$ cat src/rtl/avr_uart_rx_fifo.sv
// avr_uart_rx_fifo: 8N1 receiver for the AVR serial link feeding a first-word-fall-through byte FIFO.
// Bytes are framed from a synchronized copy of rx and drained by the consumer with valid/ready.
module avr_uart_rx_fifo #(
    parameter int CLK_PER_BIT     = 100,
    parameter int FIFO_DEPTH_LOG2 = 4
) (
    input  logic                     clk,
    input  logic                     rst,
    input  logic                     en,
    input  logic                     rx,
    output logic [7:0]               out_data,
    output logic                     out_valid,
    input  logic                     out_ready,
    output logic [FIFO_DEPTH_LOG2:0] fifo_count,
    output logic                     frame_err,
    output logic                     overflow
);
    localparam int DW    = FIFO_DEPTH_LOG2;
    localparam int DEPTH = 1 << DW;
    localparam int CW    = $clog2(CLK_PER_BIT + 1);
    localparam logic [CW-1:0] HALF_BIT = CW'(CLK_PER_BIT / 2);
    localparam logic [CW-1:0] FULL_BIT = CW'(CLK_PER_BIT);

    typedef enum logic [1:0] {IDLE, START, DATA, STOP} state_t;

    state_t          state_q, state_d;
    logic            sync1_q, rs_q, rs_prev_q;
    logic [CW-1:0]   cnt_q, cnt_d;
    logic [2:0]      bit_q, bit_d;
    logic [7:0]      sh_q, sh_d;
    logic            push, fall;
    logic            frame_err_q, frame_err_d;
    logic            overflow_q, overflow_d;
    logic [DW-1:0]   wr_q, wr_d, rd_q, rd_d;
    logic [DW:0]     count_q, count_d;
    logic            valid_q, valid_d;
    logic [7:0]      data_q, data_d;
    logic [7:0]      mem_q [DEPTH];
    logic            pop, full, push_ok;

    assign fall = rs_prev_q && !rs_q;

    always_comb begin
        state_d     = state_q;
        cnt_d       = cnt_q + CW'(1);
        bit_d       = bit_q;
        sh_d        = sh_q;
        push        = 1'b0;
        frame_err_d = 1'b0;
        case (state_q)
            IDLE: begin
                cnt_d   = (en && fall) ? CW'(1) : '0;
                bit_d   = 3'd0;
                state_d = (en && fall) ? START : IDLE;
            end
            START: if (cnt_q == HALF_BIT) begin
                cnt_d   = CW'(1);
                state_d = rs_q ? IDLE : DATA;
            end
            DATA: if (cnt_q == FULL_BIT) begin
                cnt_d   = CW'(1);
                sh_d    = {rs_q, sh_q[7:1]};
                bit_d   = bit_q + 3'd1;
                state_d = (bit_q == 3'd7) ? STOP : DATA;
            end
            default: if (cnt_q == FULL_BIT) begin
                state_d     = IDLE;
                push        = rs_q;
                frame_err_d = !rs_q;
            end
        endcase
        // Losing the link abandons any partial frame silently.
        if (!en) begin
            state_d     = IDLE;
            push        = 1'b0;
            frame_err_d = 1'b0;
        end
    end

    always_comb begin
        pop        = (count_q != '0) && out_ready;
        full       = count_q == (DW+1)'(DEPTH);
        push_ok    = push && (!full || pop);
        overflow_d = push && full && !pop;
        wr_d       = wr_q + DW'(push_ok);
        rd_d       = rd_q + DW'(pop);
        count_d    = count_q + (DW+1)'(push_ok) - (DW+1)'(pop);
        valid_d    = count_d != '0;
        // The new byte lands exactly at the next head when the FIFO is (about to be) empty.
        data_d     = (push_ok && wr_q == rd_d) ? sh_q : mem_q[rd_d];
    end

    always_ff @(posedge clk) begin
        if (rst) begin
            state_q     <= IDLE;
            sync1_q     <= 1'b1;
            rs_q        <= 1'b1;
            rs_prev_q   <= 1'b1;
            cnt_q       <= '0;
            bit_q       <= '0;
            sh_q        <= '0;
            frame_err_q <= 1'b0;
            overflow_q  <= 1'b0;
            wr_q        <= '0;
            rd_q        <= '0;
            count_q     <= '0;
            valid_q     <= 1'b0;
            data_q      <= '0;
        end else begin
            state_q     <= state_d;
            sync1_q     <= rx;
            rs_q        <= sync1_q;
            rs_prev_q   <= rs_q;
            cnt_q       <= cnt_d;
            bit_q       <= bit_d;
            sh_q        <= sh_d;
            frame_err_q <= frame_err_d;
            overflow_q  <= overflow_d;
            wr_q        <= wr_d;
            rd_q        <= rd_d;
            count_q     <= count_d;
            valid_q     <= valid_d;
            data_q      <= data_d;
        end
    end

    always_ff @(posedge clk) begin
        if (!rst && push_ok) mem_q[wr_q] <= sh_q;
    end

    assign out_data   = data_q;
    assign out_valid  = valid_q;
    assign fifo_count = count_q;
    assign frame_err  = frame_err_q;
    assign overflow   = overflow_q;
endmodule

$ cat config.mk
export PLATFORM = ihp-sg13g2
export DESIGN_NAME = avr_uart_rx_fifo
export DESIGN_NICKNAME = d
export VERILOG_FILES = /design/src/rtl/avr_uart_rx_fifo.sv
export SDC_FILE = /design/constraint.sdc
export NUM_CORES = 1
export LEC_CHECK = 0
export BUFFER_PORTS_ARGS = -buffer_cell sg13g2_buf_2
export CAP_MARGIN = 10
export CORE_MARGIN = 24
export CORE_UTILIZATION = 62
export CTS_CLUSTER_DIAMETER = 150
export CTS_CLUSTER_SIZE = 6
export DETAILED_ROUTE_END_ITERATION = 10
export PLACE_DENSITY = 0.87
export SLEW_MARGIN = 0
export SYNTH_ARGS = -nofsm -noshare
export SYNTH_HDL_FRONTEND = slang
export SYNTH_SLANG_ARGS = --single-unit
$ cat constraint.sdc
create_clock -name clk -period 1.9 [get_ports clk]
set_input_delay 0.475 -clock clk [delete_from_list [all_inputs] [get_ports clk]]
set_output_delay 0.475 -clock clk [all_outputs]
set_load 0.1 [all_outputs]
* Word level (Yosys, flattened, before mapping) *
Memory sizes are Yosys's and may differ from the RTL's. A register that Yosys moved wholly into a read port is not among the register bits.
Cells that the tools add are included.

storage, ports and cells
  register bits after elaboration = 39
  bits in latches = 0
  memory bits (writable) = 128
  ROM bits = 0
  input port bits = 5
  output and inout port bits = 16
  logic and storage cells = 71
  memories = 1

memory list
  memory  words  width  rd ports  clocked after memory_dff  write ports  line  text
  mem_q   16     8      1         1                         1            38    logic [7:0] mem_q [DEPTH];

operators by class
  add/sub/neg operators = 6
  multiply operators = 0
  div/mod/pow operators = 0
  order comparisons = 0
  equal/unequal tests = 8
  shift-type cells = 0
  muxes and demuxes = 18
  bitwise operators = 2
  reductions and logical operators = 23

operator list
  operator                                                               count
  7-bit one-hot mux with 3 select lines                                  1
  7-bit 2-to-1 mux                                                       2
  5-bit nonzero test                                                     2
  4-bit by 1-bit adder with 4-bit output                                 2
  1-bit 2-to-1 mux                                                       8
  2-bit 2-to-1 mux                                                       4
  7-bit by 1-bit adder with 7-bit output, second input constant          1
  7-bit by 6-bit equality test with 1-bit output, second input constant  1
  7-bit equality test, second input constant                             1
  1-bit logical AND                                                      7
  2-bit one-hot mux with 3 select lines                                  1
  3-bit one-hot mux with 2 select lines                                  1
  6-bit OR reduction                                                     1
  5-bit by 1-bit adder with 5-bit output                                 1
  5-bit equality test, second input constant                             1
  5-bit by 1-bit subtractor with 5-bit output                            1
  1-bit logical NOT                                                      4
  2-bit inequality test, second input constant                           2
  2-bit AND reduction                                                    2
  3-bit by 1-bit adder with 3-bit output, second input constant          1
  3-bit equality test, second input constant                             1
  3-bit 2-to-1 mux                                                       1
  3-bit AND reduction                                                    1
  3-bit nonzero test                                                     1
  8 further kinds                                                        9

* Longest topological paths before layout *
  depth after elaboration = 8
  mapped depth = 11
  gate-level depth less buffers = 7

* Worst setup path before layout *
No wires, ideal clock.

  kind = flip-flop to flip-flop
  start = register count_q[3], in the netlist fifo_count[3]
  end = register data_q[0], in the netlist out_data[0] (read register of mem_q)
  setup time = 0.123 ns
  arrival = 1.804 ns
  data required time = 1.777 ns
  setup slack = -0.027 ns
  cell stages (with the launch flop) = 12
  path buffers = 4
  clock period less this slack = 1.927 ns
  path through = dfrbpq_1 -> buf_8 -> or4_1 -> o21ai_1 -> buf_8 -> xor2_1 -> buf_2 -> buf_8 -> mux4_1 -> a22oi_1 -> and2_1 -> o21ai_1

on the way
  word-level cells in the longest chain between the ends = 3

RTL lines
  element                                 line  text
  from (decl)                             35    logic [DW:0] count_q, count_d;
  from (signal assigned)                  121   count_q <= count_d;
  5-bit nonzero test                      81    pop = (count_q != '0) && out_ready;
  1-bit logical AND                       81
  4-bit by 1-bit adder with 4-bit output  86    rd_d = rd_q + DW'(pop);
  to (decl)                               37    logic [7:0] data_q, data_d;

Every way passes these cells.
A chain may end at the register's enable or synchronous reset.

* Worst setup path in the final report *
  start = register count_q[1], in the netlist fifo_count[1]
  end = register data_q[4], in the netlist out_data[4] (read register of mem_q)

The elaborated chain is that of the path after synthesis.

==> results by group <==
Outcome
  – Status: finished with violations
  – Violated checks: max-fanout violations

Clocking
  – Num CTS Buffers: 49
  – Clock Path Buffers: 3
  – Clock sink count: around 180
  – Clock transition at path regs: 30 ps
  – Hold Buf Count CTS: 0
  – Root Driver: buf_8
  – Worst-Skew Late Latency: 370 ps
  – CTS H-tree lvls: 5
  – CTS tree: done

Synthesis
  – Sequential area share after synthesis: 53.1%
  – YS warnings: 1
  – Main synth FF type: dfrbpq_1
  – Area leader, netlist: dfrbpq_1
  – Synth Instances: 766
  – Post-synth cell types: 36
  – Top cells by count, synth: dfrbpq_1, nand2_1, mux2_1
  – Flops & latches, synth: between 150 and 200
  – Most area-consuming cells after synthesis: dfrbpq_1, mux4_1, mux2_1
  – Share of the synthesized area in the top cell type: approximately 53%
  – Post-Syn Area: roughly 16,000 µm²
  – Syn avg cell area: 21.1 µm²
  – Top-count cell post-synth: dfrbpq_1

Hold path
  – HP Class: in -> reg
  – Hold path start: rx
  – Hold Path End: sync1_q
  – Hold depth: 2

Critical path
  – R2R setup slack: 130 ps
  – CP required: between 2000 and 2500 ps
  – WP buf/inv: 3
  – Reg2reg end: out_data[4]
  – Crit-path slowest cell: or4_1
  – Setup Crit Path Kind: reg -> reg
  – CP delay by family, top: simple AND/OR/NAND/NOR gates
  – FF-to-FF Start: fifo_count[1]
  – Worst reg2reg path depth: 10
  – Most common cell on crit path: o21ai_1
  – CP max stage delay: 240 ps
  – Worst Path Arrival: 2000 ps
  – Critical path depth: 10
  – Critical path cell sequence: or4_1 -> o21ai_1 -> buf_2 -> xor2_1 -> buf_8 -> buf_4 -> mux4_1 -> nand2b_1 -> nand4_1 -> o21ai_1
  – Max FO, Critical Path: 7
  – Worst setup SP type: register
  – Worst setup EP type: register

Power
  – Leakage power of the design: 0.536 µW
  – Power Density: 578 nW/µm²
  – VDD IR-drop max: 6940 µV
  – Final Total Pwr: approximately 11,000 µW

Final layout
  – Register area: 8580 µm²
  – Nets: 1,047
  – Synth-to-Final Area Change: 20.0%
  – Number of filler cells placed in the layout: 969
  – Share of post-route cells with drive strength above 1: 11.6%
  – Antenna Cells: 0
  – Area of the multi-input gates: 6680 µm²

Timing
  – Worst slew margin: between 80% and 90%
  – Clk_skew: 5.21 ps
  – RSZ-0062 raised after global routing: no
  – Worst setup margin: 126 ps
  – Pins Over Slew Limit: 0
  – Pins over their fanout limit: 1
  – Final Critical Period: 1770 ps
  – Final Cycle Share: 93.4%
  – Final setup viols: 0
  – Final hold vios: 0
  – Fmax: 564 MHz
  – Worst slew pin tran: 348 ps

GRT
  – Largest net degree at the start of global routing: 17
  – Grt ovf: 0
  – Number of global-route vias before repair: 6,710
  – Total GRT Usage: 9.12%
  – Initial antenna violation count: 0
  – Global-route wire length before repair: 46,900 µm

Placement
  – Detail Placement HPWL: 20,100 µm
  – Final GP Congestion: 0.481
  – Port Buffers: 20
  – Pre-CTS setup slack: -17.0 ps

Drt
  – Via count: 6,510
  – Metal4 WL post-DR: ~1700 µm
  – Metal3 WL: roughly 12,000 µm
  – Pre-antenna DRT Iters: 4
  – Wl on Metal2: 16,000 µm
  – Routed wire per std cell: ~28 µm
  – Post-DRT Antenna Nets: 0
  – 1st-iter DRT viols: ~380
  – DR vias/cell: roughly 6.2
  – Drt total wl: 29,600 µm
  – Residual DRC: 0

Floorplanning
  – Initial core utilization: 63.0%
  – Tapcell Cnt: 0
  – Die height: 209 µm
  – Die Width: 209 µm
  – Die ar.: roughly 44,000 µm²
  – I/O pin count: 21
  – Core ar.: around 26,000 µm²
  – # rows: 42

Job
  – Max Cap Violations: 0
[timing repair]
action,CTS,global route
setup buffers,0,11
resized for setup,1,0
pin swaps,0,5
setup endpoints to repair,1,13
[worst max-delay path by stage]
stage	from	end	slack [ps]
after floorplan	fifo_count[0]	out_data[0]	20
after global routing	fifo_count[1]	out_data[1]	0.4
after CTS	fifo_count[3]	out_data[6]	20
final	fifo_count[1]	out_data[4]	130
after detailed placement	en	mem_q[11][6]	-20
after global placement	fifo_count[3]	out_data[0]	-8
[report_power, final]
part | total, µW | internal [µW] | switching, µW
Combinational | 2290 | 1240 | 1050
Clock | 3740 | 2520 | 1210
Sequential | 5170 | 5110 | 56.4
Total | 11200 | 8870 | 2320
[final cells by class]
cell class | instances | share of cell area, %
multi-input combinational | 502 | 34.5
clock inverter | 15 | 0.422
sequential | 175 | 44.3
tie | 175 | 6.56
inverter | 20 | 0.562
timing repair buffer | 119 | 5.92
clock buffer | 49 | 7.77
[metrics by stage]
| stage | utilization, % | instance area [µm²] | TNS, ps | cells | hold slack (ps) |
|---|---|---|---|---|---|
| after detailed placement | 69.1 | 17700 | -47.4 | 980 | 273 |
| after global placement | 69.1 | 17700 | -7.98 | 980 | 271 |
| after CTS | 75.3 | 19300 | 0 | 1044 | 259 |
| final | 75.6 | 19400 | 0 | 1055 | 273 |
| after floorplan | - | 17400 | 0 | 940 | 262 |
| after global routing | 75.6 | 19400 | 0 | 1055 | 249 |
[worst reg2reg max path: cells and delay by family (launching register included)]
family                 cells  stage delay [ps]
AND/OR/NAND/NOR            3              450
buffers and inverters      3              390
AO/OA/AOI/OAI              2              240
flip-flops                 1              220
XOR/XNOR                   1              210
multiplexers               1              130
[cell families (layout without fill, tap and decap cells)]
| group | count (synthesis) | count (layout) | share of synthesized area, % |
|---|---|---|---|
| and+or+nand+nor | 257 | 257 | 14.1 |
| buffers and inverters | 88 | 203 | 5.45 |
| DFF | 175 | 175 | 53.1 |
| AOI/OAI and AO/OA | 97 | 97 | 5.71 |
| other | 1 | 175 | 0.0450 |
| muxes | 127 | 127 | 19.7 |
| xor gates and xnor gates | 21 | 21 | 1.89 |
[sequential cells by signal (all words and copies together), names as in the netlist, 2 cells and up]
register,cells
rd_q,4
out_data,8
wr_q,4
mem_q,128
cnt_q,7
bit_q,3
state_q,2
sh_q,8
fifo_count,5
[cells in the final DEF (no fill, tap or decap), types with 3 or more instances in the layout]
master    Yosys  routed
tiehi         1     175
dfrbpq_1    175     173
nand2_1      91      91
mux2_1       83      83
buf_1        28      69
o21ai_1      66      66
mux4_1       44      44
buf_8         6      41
inv_1        20      35
nand2b_1     31      31
nor2_1       28      28
buf_2        18      28
nand3_1      19      19
a21oi_1      17      17
nand4_1      16      16
buf_16        1      16
and2_1       15      15
xnor2_1      14      14
buf_4        15      14
nand2_2       9       9
or2_1         9       9
nor3_1        8       8
a22oi_1       8       8
nor2b_1       7       7
xor2_1        7       7
nor4_1        6       6
nor3_2        4       4
a221oi_1      3       3
nand3b_1      3       3
a21o_1        3       3
nor2b_2       3       3
[routing by layer]
layer	vias up	part of all wire, %	global-route usage, %
Metal5	-	0.0034	0
Metal4	2	5.7	0.485
Metal3	238	40	13.0
Metal2	3005	54	24.3
Metal1	3265	-	-
Power figures use the tool's default switching activity.
